### src/rtl/fp_pkg.sv
// Shared opcode/unit definitions for the floating-point co-processor datapath.
package fp_pkg;

  localparam int FP_W = 32;

  typedef enum logic [2:0] {
    OP_ADD = 3'd0,
    OP_SUB = 3'd1,
    OP_MUL = 3'd2,
    OP_SIN = 3'd3,
    OP_COS = 3'd4
  } opcode_t;

  typedef enum logic [1:0] {
    U_ADD  = 2'd0,
    U_MUL  = 2'd1,
    U_TRIG = 2'd2
  } unit_t;

  function automatic logic op_valid(input logic [2:0] op);
    return op <= 3'd4;
  endfunction

  // Invalid opcodes map to U_TRIG; callers qualify with op_valid().
  function automatic unit_t unit_of(input logic [2:0] op);
    case (op)
      OP_ADD, OP_SUB: return U_ADD;
      OP_MUL:         return U_MUL;
      default:        return U_TRIG;
    endcase
  endfunction

endpackage

### src/rtl/order_fifo.sv
// Issue-order queue: power-of-two depth, registered full flag, async active-low reset.
module order_fifo #(
  parameter int DEPTH = 2,
  parameter int W     = 3
) (
  input  logic         clk,
  input  logic         n_rst,
  input  logic         push,
  input  logic         pop,
  input  logic [W-1:0] din,
  output logic [W-1:0] head,
  output logic         full,
  output logic         empty
);

  localparam int PTR_W = $clog2(DEPTH);
  localparam logic [PTR_W:0] CNT_ONE  = (PTR_W+1)'(1);
  localparam logic [PTR_W:0] FULL_CNT = (PTR_W+1)'(DEPTH);

  logic [W-1:0]     mem [DEPTH];
  logic [PTR_W-1:0] wr_ptr, rd_ptr;
  logic [PTR_W:0]   cnt, cnt_nx;

  always_comb begin
    cnt_nx = cnt;
    if (push && !pop)
      cnt_nx = cnt + CNT_ONE;
    else if (!push && pop)
      cnt_nx = cnt - CNT_ONE;
  end

  always_ff @(posedge clk or negedge n_rst) begin
    if (!n_rst) begin
      wr_ptr <= '0;
      rd_ptr <= '0;
      cnt    <= '0;
      full   <= 1'b0;
    end else begin
      if (push) wr_ptr <= wr_ptr + 1'b1;
      if (pop)  rd_ptr <= rd_ptr + 1'b1;
      cnt  <= cnt_nx;
      full <= (cnt_nx == FULL_CNT);
    end
  end

  // Storage carries data only; validity is tracked by cnt.
  always_ff @(posedge clk) begin
    if (push) mem[wr_ptr] <= din;
  end

  assign head  = mem[rd_ptr];
  assign empty = (cnt == '0);

endmodule

### src/rtl/result_sequencer.sv
// Retires add/mul/trig results in issue order; optional build macro RESULT_SEQ_BYPASS_EN
// lets a head completion retire straight from the unit inputs, skipping its slot.
module result_sequencer
  import fp_pkg::*;
#(
  parameter int DEPTH = 2
) (
  input  logic            clk,
  input  logic            n_rst,
  input  logic            op_strobe,
  input  logic [2:0]      op_sel,
  input  logic            add_done,
  input  logic            add_overflow,
  input  logic [FP_W-1:0] add_result,
  input  logic            mul_done,
  input  logic            mul_overflow,
  input  logic [FP_W-1:0] mul_result,
  input  logic            sincos_done,
  input  logic [FP_W-1:0] sine_result,
  input  logic [FP_W-1:0] cosine_result,
  output logic [FP_W-1:0] result,
  output logic            done,
  output logic            overflow,
  output logic            out_fifo_hold,
  output logic            add_busy,
  output logic            mul_busy,
  output logic            sine_busy,
  output logic            issue_err
);

  logic [2:0] busy, slot_valid, unit_done;
  logic [2:0] busy_nx, slot_valid_nx, cap, set_vec, clr_vec, byp_vec;
  logic [2:0] head_op;
  unit_t      head_unit, issue_unit;
  logic       full, empty, accept, retire, byp;

  logic [FP_W-1:0] add_res_s, mul_res_s, sin_s, cos_s;
  logic            add_ov_s, mul_ov_s;
  logic [FP_W-1:0] ret_res;
  logic            ret_ov;

  assign unit_done = {sincos_done, mul_done, add_done};

  order_fifo #(.DEPTH(DEPTH), .W(3)) u_fifo (
    .clk   (clk),
    .n_rst (n_rst),
    .push  (accept),
    .pop   (retire),
    .din   (op_sel),
    .head  (head_op),
    .full  (full),
    .empty (empty)
  );

  assign head_unit  = unit_of(head_op);
  assign issue_unit = unit_of(op_sel);

  // Busy and full are the pre-edge values, so an op cannot reissue to a unit retiring this cycle.
  assign accept = op_strobe && op_valid(op_sel) && !full && !busy[issue_unit];

`ifdef RESULT_SEQ_BYPASS_EN
  assign byp = !empty && !slot_valid[head_unit] && unit_done[head_unit];
`else
  assign byp = 1'b0;
`endif

  assign retire  = (!empty && slot_valid[head_unit]) || byp;
  assign byp_vec = byp    ? (3'b001 << head_unit)  : 3'b000;
  assign clr_vec = retire ? (3'b001 << head_unit)  : 3'b000;
  assign set_vec = accept ? (3'b001 << issue_unit) : 3'b000;

  // Capture needs an empty slot; a bypassed completion never lands in its slot.
  assign cap           = unit_done & busy & ~slot_valid & ~byp_vec;
  assign busy_nx       = (busy & ~clr_vec) | set_vec;
  assign slot_valid_nx = (slot_valid & ~clr_vec) | cap;

  always_comb begin
    ret_res = '0;
    ret_ov  = 1'b0;
    case (head_op)
      OP_ADD, OP_SUB: begin
        ret_res = byp ? add_result   : add_res_s;
        ret_ov  = byp ? add_overflow : add_ov_s;
      end
      OP_MUL: begin
        ret_res = byp ? mul_result   : mul_res_s;
        ret_ov  = byp ? mul_overflow : mul_ov_s;
      end
      OP_SIN:  ret_res = byp ? sine_result   : sin_s;
      OP_COS:  ret_res = byp ? cosine_result : cos_s;
      default: ;
    endcase
  end

  // Retire stage boundary: all outputs registered here.
  always_ff @(posedge clk or negedge n_rst) begin
    if (!n_rst) begin
      busy       <= '0;
      slot_valid <= '0;
      done       <= 1'b0;
      result     <= '0;
      overflow   <= 1'b0;
      issue_err  <= 1'b0;
    end else begin
      busy       <= busy_nx;
      slot_valid <= slot_valid_nx;
      done       <= retire;
      if (retire) begin
        result   <= ret_res;
        overflow <= ret_ov;
      end
      if (op_strobe && !accept)
        issue_err <= 1'b1;
    end
  end

  always_ff @(posedge clk) begin
    if (cap[U_ADD]) begin
      add_res_s <= add_result;
      add_ov_s  <= add_overflow;
    end
    if (cap[U_MUL]) begin
      mul_res_s <= mul_result;
      mul_ov_s  <= mul_overflow;
    end
    if (cap[U_TRIG]) begin
      sin_s <= sine_result;
      cos_s <= cosine_result;
    end
  end

  assign out_fifo_hold = full;
  assign add_busy      = busy[U_ADD];
  assign mul_busy      = busy[U_MUL];
  assign sine_busy     = busy[U_TRIG];

endmodule

### config.mk
export PLATFORM = ihp-sg13g2
export DESIGN_NAME = result_sequencer
export DESIGN_NICKNAME = d
export VERILOG_FILES = /design/src/rtl/fp_pkg.sv /design/src/rtl/order_fifo.sv /design/src/rtl/result_sequencer.sv
export SDC_FILE = /design/constraint.sdc
export NUM_CORES = 1
export LEC_CHECK = 0
export BUFFER_PORTS_ARGS = -buffer_cell sg13g2_buf_2
export CORE_MARGIN = 18
export CORE_UTILIZATION = 49
export CTS_CLUSTER_SIZE = 7
export DETAILED_ROUTE_END_ITERATION = 12
export HOLD_SLACK_MARGIN = 0.15
export PLACE_DENSITY_LB_ADDON = 0.1
export SYNTH_ARGS = -nofsm -noshare
export SYNTH_HDL_FRONTEND = slang
export SYNTH_SLANG_ARGS = --single-unit
### constraint.sdc
create_clock -name clk -period 1.3 [get_ports clk]
set_input_delay 0.065 -clock clk [delete_from_list [all_inputs] [get_ports clk]]
set_output_delay 0.065 -clock clk [all_outputs]
set_load 0.02 [all_outputs]
Word-level counts from Yosys, hierarchy flattened
Memory sizes are Yosys's and may differ from the RTL's.
Cells that the tools add are included.
{"block": "op_classes", "muxes": 14, "bitwise": 8, "div": 0, "multipliers": 0, "shifts": 2, "add_sub_neg": 4, "magnitude_cmp": 3, "n_eq_ne": 7, "reduce_logical": 17}
{"cell": "$pmux W32 S4", "n": 1}
{"cell": "$and A3 B3 Y3", "n": 4}
{"cell": "$eq A3 B2 Y1 const B", "n": 3}
{"cell": "$pmux W2 S2", "n": 2}
{"cell": "$logic_and A1 B1 Y1", "n": 7}
{"cell": "$eq A3 B1 Y1 const B", "n": 2}
{"cell": "$logic_not A3 Y1", "n": 2}
{"cell": "$lt A2 B3 Y1 const B", "n": 2}
{"cell": "$mux W3", "n": 2}
{"cell": "$not A3 Y3", "n": 2}
{"cell": "$or A3 B3 Y3", "n": 2}
{"cell": "$shl A1 B2 Y3 const A", "n": 2}
{"cell": "$logic_not A1 Y1", "n": 5}
{"cell": "$bmux W1 S2", "n": 2}
{"cell": "$mux W1", "n": 4}
{"cell": "$mux W2", "n": 2}
{"cell": "$reduce_or A2 Y1", "n": 2}
{"cell": "$eq A3 B3 Y1 const B", "n": 1}
{"cell": "$le A3 B3 Y1 const B", "n": 1}
{"cell": "$add A1 B1 Y1 const B", "n": 2}
{"cell": "$add A2 B1 Y2 const B", "n": 1}
{"cell": "$eq A2 B2 Y1 const B", "n": 1}
{"cell": "$logic_not A2 Y1", "n": 1}
{"cell": "$pmux W1 S2", "n": 1}
{"cell": "$sub A2 B1 Y2 const B", "n": 1}
{"block": "totals", "mem_bits_ro": 0, "input_bits": 139, "ff_bits": 176, "mem_count": 1, "latch_bits": 0, "out_inout_bits": 39, "mem_bits_rw": 6, "wordCells": 72}
{"memory": "u_fifo.mem", "depth": 2, "width": 3, "read_ports": 1, "rd_clocked_by_memory_dff": 0, "write_ports": 1, "line": "order_fifo.sv:20", "text": "logic [W-1:0] mem [DEPTH];"}

Logic depth before layout (Yosys ltp)
Gate-level depths: netlist of run 1.
{"block": "depth", "depth_word": 12, "depth_mapped": 11, "ltp_nobuf": 7}

Cells and area by module
From an unflattened synthesis of run 1, not the netlist that was laid out.
{"block": "unflattened", "hier_cells": 628, "hier_area_um2": 14840.5}
{"module": "result_sequencer", "cells_per_inst": 591, "area_each_um2": 13942.4, "seq_area_each_um2": 8377.1, "instances": 1}
{"module": "order_fifo", "cells_per_inst": 37, "area_each_um2": 898.1, "seq_area_each_um2": 538.9, "instances": 1}

Worst setup path before layout of run 1
OpenSTA, ideal clock, no wires.
{"block": "synth_timing", "kind": "flip-flop to flip-flop", "start": "register u_fifo.rd_ptr", "end": "register result[10]", "period_less_slack_ns": 1.337, "path_slack_ns": -0.037, "path_stages_with_launch": 12, "arrival_time_ns": 1.215, "t_required_ns": 1.178, "setup_ns": 0.122, "path_buffers": 4, "path_cell_list": "dfrbpq_1 buf_8 nor2b_2 a22oi_1 and2_1 a221oi_1 buf_2 or2_1 buf_8 inv_8 buf_16 mux2_1"}
{"block": "synth_between", "elab_chain_cells": 7, "word_cells_on_any_way": 12, "classes_between": "eq/ne (4); mux (4); reduce/logical (3); memory (1)"}
{"element": "from (decl)", "line": "order_fifo.sv:21", "text": "logic [PTR_W-1:0] wr_ptr, rd_ptr;"}
{"element": "from (signal assigned)", "line": "order_fifo.sv:40", "text": "if (pop) rd_ptr <= rd_ptr + 1'b1;"}
{"element": "$mem_v2 Z2 W3 *"}
{"element": "$eq A3 B1 Y1 / $logic_not A3 Y1 (equally long branches)", "line": "fp_pkg.sv:26, result_sequencer.sv:80"}
{"element": "$reduce_or A2 Y1", "line": "fp_pkg.sv:26, result_sequencer.sv:80"}
{"element": "$pmux W2 S2", "line": "fp_pkg.sv:26", "text": "case (op)"}
{"element": "$bmux W1 S2", "line": "result_sequencer.sv:67", "text": "assign retire = (!empty && slot_valid[head_unit]) || byp;"}
{"element": "$mux W1 (implied by the code)", "line": "result_sequencer.sv:67"}
{"element": "$logic_and A1 B1 Y1", "line": "result_sequencer.sv:67"}
{"element": "to (signal assigned)", "line": "result_sequencer.sv:109", "text": "result <= ret_res;"}
{"element": "to (decl)", "line": "result_sequencer.sv:21", "text": "output logic [FP_W-1:0] result,"}
Every way passes the cells marked *; elsewhere a longest branch is shown, timed or not. The select of a mux whose other input is x is not followed.
A chain may end at the register's enable or synchronous reset.

Worst setup path in the final report of run 1
{"block": "layout_timing", "start": "register u_fifo.rd_ptr", "end": "register u_fifo.cnt[0]"}
{"block": "layout_between", "elab_chain_cells": 10, "word_cells_on_any_way": 14, "classes_between": "eq/ne (2); mux (5); reduce/logical (6); memory (1)"}
{"element": "$mem_v2 Z2 W3 *"}
{"element": "$eq A3 B1 Y1 / $logic_not A3 Y1 (equally long branches)", "line": "fp_pkg.sv:26"}
{"element": "$reduce_or A2 Y1", "line": "fp_pkg.sv:26"}
{"element": "$pmux W2 S2 *", "line": "fp_pkg.sv:26"}
{"element": "$bmux W1 S2 *", "line": "result_sequencer.sv:67"}
{"element": "$mux W1 (implied by the code) *", "line": "result_sequencer.sv:67"}
{"element": "$logic_and A1 B1 Y1 *", "line": "result_sequencer.sv:67"}
{"element": "$logic_and A1 B1 Y1 / $logic_not A1 Y1 (equally long branches)", "line": "order_fifo.sv:28, order_fifo.sv:26"}
{"element": "$mux W2 / $logic_and A1 B1 Y1 (equally long branches)", "line": "order_fifo.sv:28, order_fifo.sv:26"}
{"element": "$mux W2 *", "line": "order_fifo.sv:26", "text": "if (push && !pop)"}
{"element": "named net u_fifo.cnt_nx[0]", "line": "order_fifo.sv:22", "text": "logic [PTR_W:0] cnt, cnt_nx;"}
{"element": "to (signal assigned)", "line": "order_fifo.sv:41", "text": "cnt <= cnt_nx;"}
{"element": "to (decl)", "line": "order_fifo.sv:22"}
The timed path passes the listed nets; every way through them passes the cells marked *. The select of a mux whose other input is x is not followed.

==> flow_summary.yaml, run 1 <==
place:
  post-dp-hpwl_um: 23800
  post_dp_cell_area_um2: 17500
  io_buffers: 177
  place.gp.congestion: 0.563
detailed_routing:
  route.metal3.wl_um: 13900
  metal2Wirelength_um: 18100
  ant_nets: 0
  metal4_length_um: 845
  drcViolationCount: 0
  num_vias: 6228
  vias_per_cell: 5.34
  drtIter0Drc: 301
  wl_per_cell_um: 28.1
  drtPass1Iterations: 4
  drt_wl_total_um: 32800
worst_setup_path:
  worstSetupEndpointType: "flip-flop"
  critical_path_depth: 8
  cp_top_family: "compound AO/OA/AOI/OAI gates"
  cp-start-kind: "flip-flop"
  rr_worst_depth: 8
  cp.required_ps: 1550
  crit_path_max_fanout: 6
  slowest_stage: "dfrbpq_2"
  rr_startpoint: "u_fifo.rd_ptr"
  worst-setup-path-type: "flip-flop to flip-flop"
  crit_chain: "nor2b_2 > a22oi_1 > and2_2 > a221oi_1 > buf_2 > buf_8 > mux2_1 > xor2_1"
  crit_start: "u_fifo.rd_ptr"
  cp_data_arrival_time_ps: 1630
  cp-endpoint: "u_fifo.cnt[0]"
  critical-path-max-stage-delay_ps: 210
  r2r-end: "u_fifo.cnt[0]"
  path_buf_inv: 2
  reg2reg_slack_ps: -70
cells_and_area:
  layout.nets: 1297
  fin_area_um2: 21600
  final_layout_size_suffix_gt1_share_pct: 23.4
  diodes: 0
  fillerInstances: 1151
  area_delta_synth_final_pct: 49.2
  utilization_pct: 74.0
clock_tree:
  h-tree-depth: 5
  cts_buffers: 49
  cts_buffer_depth: 3
  clkTransAtPathRegs_ps: 30
  clk_latency_ps: 370
  cts_tree: "built"
  cts-root-buf: "buf_8"
  cts.sinks: 182
floorplan:
  fp.dieH_um: 208
  die_w_um: 208
  io_pins: 178
  die_area_um2: 43100
  coreArea_um2: 29100
  row_count: 45
  initial_core_util_pct: 49.6
  tap_cells: 0
timing:
  fin_tns_setup_ps: -1820
  skew_ps: 4.35
  relSlewSlack_pct: 89.7
  min_period_ps: 1370
  slew_violations: 0
  fin_crit_sh_pct: 106
  hold_viol_final: 0
  drv_fanout: 1
  hold_ws_ps: 211
  rsz0062_at_grt: "true"
  setup-violations-final: 31
  fin_ws_ps: -74.4
  timing.fmax_ghz: 0.728
  tightestPinTransition_ps: 259
logic_synthesis:
  yosysUniqueCellTypes: 30
  yosys-top-cells-area: "dfrbpq_1 62%, mux2_1 23%, a22oi_1 2.6%"
  synth_top_cell_by_area: "dfrbpq_1"
  synth_cells: 605
  synth-seq-cells: 182
  yosys_warnings: 1
  synth_area_um2: 14400
  yosysSeqAreaShare_pct: 61.7
  syn_avg_cell_area_um2: 23.9
  yosysTopAreaCellShare_pct: 61.7
run:
  maxCapViolCount: 0
hold_path:
  hold_path_class: "primary input to flip-flop"
status:
  status: "complete, but fails checks"
  violations: "fanout limit, setup timing"
power_and_ir_drop:
  ir_drop_mv: 22.7
  power_density_nw_per_um2: 1180
  p_leak_nw: 690
global_route:
  overflow: 0
  grt_pass1_vias: 6804
  grt_first_pass_wirelength_um: 49100
  grt_max_degree: 17
  antenna_found_initial: 0
  track_usage_pct: 10.2
==> area by class of cell <==
| class | instances | area, um^2 | share of cell area (%) |
|---|---|---|---|
| Timing Repair Buffer | 409 | 5000 | 23.2 |
| Tie cell | 136 | 987 | 4.58 |
| Clock buffer | 49 | 1500 | 6.98 |
| Sequential cell | 182 | 8920 | 41.4 |
| Clock inverter | 10 | 54.4 | 0.252 |
| Multi-Input combinational cell | 364 | 5000 | 23.2 |
| Inverter | 16 | 99.8 | 0.463 |
==> sequential cells by signal (all words and copies together), names as in the netlist, 2 cells and up <==
name        cells
sin_s          32
mul_res_s      32
busy            3
slot_valid      3
u_fifo.mem      6
add_res_s      32
u_fifo.cnt      2
cos_s          32
result         32
==> per-layer routing <==
metal	share of wire, %	track usage [%]	up-vias
Metal1	-	-	3269
Metal2	55	26.2	2851
Metal3	42	15.6	108
Metal4	2.6	0.124	0
Metal5	0	0	-
==> worst min-delay path, cell delays in order <==
cell and delay (ps):
buf_2 60, nand3_1 40, buf_2 160, buf_1 170, nand2_1 60
==> worst min-delay path by stage <==
stage / startpoint / endpoint / slack, ps / cells past startpoint
after floorplan: op_sel[1] / busy[0] / 150 / 1
after detailed placement: op_strobe / issue_err / 260 / 3
after CTS: mul_done / slot_valid[1] / 200 / 5
after global placement: op_strobe / issue_err / 250 / 3
final: mul_done / slot_valid[1] / 210 / 5
after global routing: sine_result[10] / sin_s[10] / 220 / 3
==> per-stage QoR <==
stage,setup WS [ps],total power (W),std cells
floorplan,-26.4,0.0168,740
global placement,-106,0.0189,958
detailed placement,-137,0.0192,958
CTS,-31.9,0.0253,1166
global route,-152,0.0265,1166
finish,-74.4,0.0254,1166
==> cell families after synthesis <==
family          Yosys count  share of synthesized area [%]
compound gates           64                           4.51
xor+xnor                  3                          0.301
buf+inv                  58                           3.84
flops                   182                           61.7
mux                     182                           22.9
other cells               1                         0.0502
simple gates            115                           6.71
==> cell usage after synthesis (all sizes together) <==
cell / instances
a21o: 1
a21oi: 6
a221oi: 1
a22oi: 35
and2: 2
and4: 1
buf: 42
dfrbpq: 182
inv: 16
mux2: 182
nand2: 52
nand2b: 4
nand3: 23
nand3b: 4
nand4: 2
nor2: 9
nor2b: 8
nor3: 4
nor4: 1
o21ai: 21
or2: 4
or3: 1
tiehi: 1
xnor2: 1
xor2: 2
==> placed cells by master (no fill, tap or decap), drive strengths merged, types with 4 or more instances in the layout <==
cell           n
tiehi        136
nand2         52
a21oi          6
or2            4
dlygate4sd3  145
dfrbpq       182
nand3b         4
a22oi         35
nand3         23
o21ai         21
mux2         182
nor3           4
buf          313
inv           26
nor2b          8
nor2           9
nand2b         4
==> power breakdown <==
group,internal (W),switching [W]
sequential,0.0113,0.00103
clock,0.00367,0.00179
combinational,0.00449,0.00306
total,0.0195,0.00588
==> timing repair <==
action                                  in CTS  in global routing
endpoints found under the setup margin      35                 41
setup buffers                                4                  1
hold buffers                               145                  0
pin swaps                                    5                  4
resized for setup                           13                  7
hold endpoints to repair                   153                  0
Power figures use the tool's default switching activity.
==> run 2, diff against run 1 <==
- CORE_MARGIN: 18 -> 20
==> flow_summary.yaml, run 2 (synthesis gave the netlist of run 1 again) <==
timing:
  setup-violations-final: 11
  drv_fanout: 1
  rsz0062_at_grt: "true"
  timing.fmax_ghz: 0.750
  fin_tns_setup_ps: -94.2
  hold_viol_final: 0
  tightestPinTransition_ps: 295
  fin_ws_ps: -34.2
  slew_violations: 0
  relSlewSlack_pct: 88.2
  fin_crit_sh_pct: 103
  skew_ps: 7.11
  min_period_ps: 1330
power_and_ir_drop:
  p_leak_nw: 655
  power_density_nw_per_um2: 1170
  ir_drop_mv: 18.6
detailed_routing:
  drtPass1Iterations: 4
  drtIter0Drc: 267
  wl_per_cell_um: 29.3
  drcViolationCount: 0
  ant_nets: 0
  num_vias: 6255
  vias_per_cell: 5.38
  drt_wl_total_um: 34100
clock_tree:
  cts-root-buf: "buf_8"
  clkTransAtPathRegs_ps: 30
  clk_latency_ps: 380
  cts.sinks: 182
  cts_buffers: 49
  cts_tree: "built"
  h-tree-depth: 5
  cts_buffer_depth: 3
floorplan:
  die_w_um: 212
  io_pins: 178
  initial_core_util_pct: 50.7
  coreArea_um2: 28500
  fp.dieH_um: 212
  row_count: 44
  tap_cells: 0
  die_area_um2: 44800
cells_and_area:
  fin_cells: 1162
  final_layout_size_suffix_gt1_share_pct: 24.2
  final_common_cell: "buf_2"
  area_delta_synth_final_pct: 48.3
  layout.nets: 1293
  fillerInstances: 1098
  multi_input_area_um2: 5010
  regArea_um2: 8920
  diodes: 0
  final_cell_mix: "198 x buf_2, 181 x mux2_1, 179 x dfrbpq_1"
place:
  post-dp-hpwl_um: 24400
  io_buffers: 177
  dp_cells: 947
  place.gp.congestion: 0.556
worst_setup_path:
  rr_startpoint: "u_fifo.rd_ptr"
  crit_start: "u_fifo.rd_ptr"
  cp-start-kind: "flip-flop"
  worst-setup-path-type: "flip-flop to flip-flop"
  cp.required_ps: 1550
  cp_data_arrival_time_ps: 1580
  crit_path_max_fanout: 7
  worstSetupEndpointType: "flip-flop"
global_route:
  track_usage_pct: 10.2
  grt_pass1_vias: 6830
  overflow: 0
  grt_first_pass_wirelength_um: 51200
  grt_max_degree: 17
  antenna_found_initial: 0
run:
  maxCapViolCount: 0
hold_path:
  hold_path_class: "primary input to flip-flop"
  min_from: "mul_result[25]"
status:
  status: "complete, but fails checks"
  violations: "fanout limit, setup timing"
-- run 2: changes by cell type in the layout (fill, tap and decap cells not counted), moves of 2 or more --
cell and delta:
dlygate4sd3_1 -2, buf_16 -4, buf_4 +7, buf_1 -7
buf_2 +2
-- run 2: critical path, stage by stage, from the launching register on --
cell and delay, ps:
dfrbpq_2 220, nor2b_2 130, a22oi_1 100, and2_1 100, a221oi_1 160, buf_2 140, buf_1 80, mux2_1 170
xor2_1 110
-- run 2: timing repair --
item                                   CTS  global route
gates resized for setup                 12            15
setup endpoints to repair               36            44
pin swaps                                1             5
hold buffers                           143             0
setup buffers                            4             9
endpoints found under the hold margin  158             0
-- run 2: final cells by class --
cell class                 count  area share [%]
clock inverter                10           0.254
sequential                   182            41.6
multi-input combinational    364            23.4
clock buffer                  49            7.02
timing repair buffer         405            22.6
tie                          136            4.61
inverter                      16           0.466
-- run 2: worst paths after layout --
path,to,slack [ps],depth (start not counted)
setup / recovery,u_fifo.cnt[0],-30,8
hold / removal,mul_res_s[25],250,3
setup reg to reg,u_fifo.cnt[0],-30,8
hold reg to reg,issue_err,290,1
max in group asynchronous,u_fifo.wr_ptr,500,4
min in group asynchronous,result[11],340,2
-- run 2: power by group --
group	internal (W)	total, W	switching, W
logic	0.00424	0.00732	0.00308
registers	0.0113	0.0124	0.00105
clock network	0.00367	0.00544	0.00177
-- run 2: per-layer routing --
metal	share of wire (%)	vias up	wire length, um	global-route usage [%]
Metal3	43	105	14700	15.8
Metal1	-	3264	-	-
Metal5	0.032	-	11	0
Metal2	55	2884	18800	25.9
Metal4	1.8	2	602	0.0198
-- run 2: metrics by stage --
step / worst slack (ps) / hold WS (ps) / area (um^2) / total power [W] / utilization (%)
floorplan: -26.4 / 146 / 15400 / 0.0168 / -
global placement: -35.4 / 249 / 17300 / 0.0187 / 60.7
detailed placement: -99.6 / 258 / 17300 / 0.0190 / 60.7
CTS: 0.679 / 180 / 21200 / 0.0249 / 74.6
global route: -91.8 / 218 / 21400 / 0.0263 / 75.2
finish: -34.2 / 248 / 21400 / 0.0251 / 75.2
==> run 3, diff against run 2 <==
- ABC_AREA: unset -> 1
- CORE_UTILIZATION: 49 -> 55
- SETUP_SLACK_MARGIN: unset -> 0.4
- clock period: 1.3 -> 1.4 ns (I/O delays scaled with it)
==> flow_summary.yaml, run 3 <==
logic_synthesis:
  synth-seq-cells: 182
  yosysMostFrequentCell: "dfrbpq_1"
  synth_commonest_cells: "182 x dfrbpq_1, 131 x mux2_1, 67 x nand2_1, 65 x a22oi_1, 43 x o21ai_1"
  yosysSeqAreaShare_pct: 62.8
  yosysUniqueCellTypes: 27
  synth_cells: 631
  yosys_warnings: 1
  yosys-top-cells-area: "dfrbpq_1 63%, mux2_1 17%, a22oi_1 5.0%"
  syn_avg_cell_area_um2: 22.5
  synth_area_um2: 14200
  synth_ff_type: "dfrbpq_1"
  yosysTopAreaCellShare_pct: 62.8
  synth_top_cell_by_area: "dfrbpq_1"
global_route:
  grt_max_degree: 17
  grt_pass1_vias: 7054
  track_usage_pct: 11.8
  overflow: 0
  antenna_found_initial: 0
  grt_first_pass_wirelength_um: 52900
detailed_routing:
  wl_per_cell_um: 31.1
  drcViolationCount: 0
  drt_wl_total_um: 37300
  num_vias: 6798
  drtIter0Drc: 379
  ant_nets: 0
  drtPass1Iterations: 5
  vias_per_cell: 5.67
floorplan:
  die_area_um2: 40300
  fp.dieH_um: 201
  tap_cells: 0
  coreArea_um2: 24800
  row_count: 41
  io_pins: 178
  initial_core_util_pct: 57.1
  die_w_um: 201
clock_tree:
  clkTransAtPathRegs_ps: 30
  cts_buffers: 49
  clk_latency_ps: 370
  cts_buffer_depth: 3
  cts_tree: "built"
  h-tree-depth: 5
  cts.sinks: 182
  cts-root-buf: "buf_8"
worst_setup_path:
  crit_chain: "buf_2 > dlygate4sd3_1 > nor3_1 > nand2_1 > inv_1 > nor3_2 > nor2_1 > nand3_1 > a21oi_2 > inv_1"
  cp-start-kind: "primary input"
  slowest_stage: "dlygate4sd3_1"
  rr_worst_depth: 11
  worstSetupEndpointType: "flip-flop"
  cp_top_family: "simple AND/OR/NAND/NOR gates"
  rr_startpoint: "u_fifo.rd_ptr"
  r2r-end: "result[14]"
  cp.required_ps: 1650
  path_buf_inv: 4
  critical-path-max-stage-delay_ps: 450
  reg2reg_slack_ps: 70
  cp-endpoint: "u_fifo.cnt[1]"
  critical_path_depth: 10
  cp_data_arrival_time_ps: 1600
  worst-setup-path-type: "primary input to flip-flop"
  crit_start: "op_sel[2]"
  crit_path_max_fanout: 5
  cpMostUsedCell: "inv_1"
power_and_ir_drop:
  power_w: 0.0245
  ir_drop_mv: 11.4
  p_leak_nw: 435
  power_density_nw_per_um2: 1120
cells_and_area:
  final_common_cell: "buf_2"
  fillerInstances: 670
  fin_area_um2: 22000
  final_layout_size_suffix_gt1_share_pct: 29.1
  utilization_pct: 88.5
  area_delta_synth_final_pct: 54.9
  diodes: 0
  final_cell_mix: "191 x buf_2, 178 x dfrbpq_1, 138 x dlygate4sd3_1"
  layout.nets: 1331
timing:
  tightestPinTransition_ps: 231
  skew_ps: 6.46
  fin_crit_sh_pct: 95.9
  setup-violations-final: 0
  slew_violations: 0
  drv_fanout: 1
  fin_ws_ps: 57.7
  min_period_ps: 1340
  hold_viol_final: 0
  rsz0062_at_grt: "true"
  timing.fmax_ghz: 0.745
  relSlewSlack_pct: 90.8
place:
  dp_slack_ps: -47.2
  place.gp.congestion: 0.552
  post-dp-hpwl_um: 23700
  io_buffers: 177
  post_dp_cell_area_um2: 17000
hold_path:
  hold_path_class: "primary input to flip-flop"
  min_from: "op_sel[2]"
run:
  maxCapViolCount: 0
status:
  violations: "fanout limit"
  status: "complete, but fails checks"
## run 3: cell types whose count changed after synthesis, moves of 15 or more
cell,before,now
nand2_1,52,67
and2_1,2,32
mux2_1,182,131
a22oi_1,35,65
nand3_1,23,7
o21ai_1,21,43
## run 3: where the power goes
part | internal, W | total [W] | switching, W
logic | 0.00448 | 0.00795 | 0.00347
registers | 0.0105 | 0.0115 | 0.00100
clock network | 0.00341 | 0.00509 | 0.00168
## run 3: worst min-delay path, stage by stage
cell and delay (ps):
buf_2 60, o21ai_1 60, nand2_1 60, nor3_2 50, nand2_2 90, nand2_2 60
## run 3: worst min-delay path by stage
stage | endpoint | slack (ps) | depth (start not counted)
3_3_place_gp | cos_s[24] | 260 | 2
4_1_cts | sin_s[5] | 220 | 3
5_1_grt | u_fifo.wr_ptr | 120 | 6
3_5_place_dp | sin_s[5] | 260 | 2
6_report | u_fifo.wr_ptr | 120 | 6
2_1_floorplan | busy[0] | 170 | 0
## run 3: cell families (layout without fill, tap and decap cells)
| logic type | Yosys count | count (layout) | synth area share, % |
|---|---|---|---|
| and+or+nand+nor | 138 | 138 | 8.01 |
| buffers and inverters | 61 | 495 | 3.92 |
| muxes | 131 | 131 | 16.7 |
| AOI/OAI and AO/OA | 117 | 117 | 8.35 |
| xor gates and xnor gates | 1 | 1 | 0.102 |
| DFF | 182 | 182 | 62.8 |
| other | 1 | 136 | 0.0511 |
## run 3: cell type report
| class | count | area (um^2) | area share (%) |
|---|---|---|---|
| clock buffers | 49 | 1500 | 6.84 |
| clock inverters | 10 | 54.4 | 0.248 |
| inverters | 21 | 134 | 0.611 |
| multi-input cells | 387 | 4840 | 22.0 |
| flip-flops and latches | 182 | 8920 | 40.6 |
| tie cells | 136 | 987 | 4.49 |
| repair buffers | 415 | 5550 | 25.2 |
## run 3: repair_timing
item	in CTS	in global routing
setup buffers	19	10
endpoints found under the hold margin	165	10
gates cloned	0	0
pin swaps	25	27
setup endpoints to repair	157	131
gates resized for setup	98	55
hold buffers	138	3
## run 3: stage by stage
stage                     TNS [ps]  cells  hold WS [ps]
after floorplan                  0    766           167
after global placement           0    974           262
after detailed placement      -248    974           263
after CTS                        0   1190           225
after global routing         -41.4   1200           121
final                            0   1200           115
## run 3: routing by layer
layer	routed length [um]	GRT usage, %
Metal2	21100	31.1
Metal3	14900	17.3
Metal4	1370	0.344
Metal5	34	0
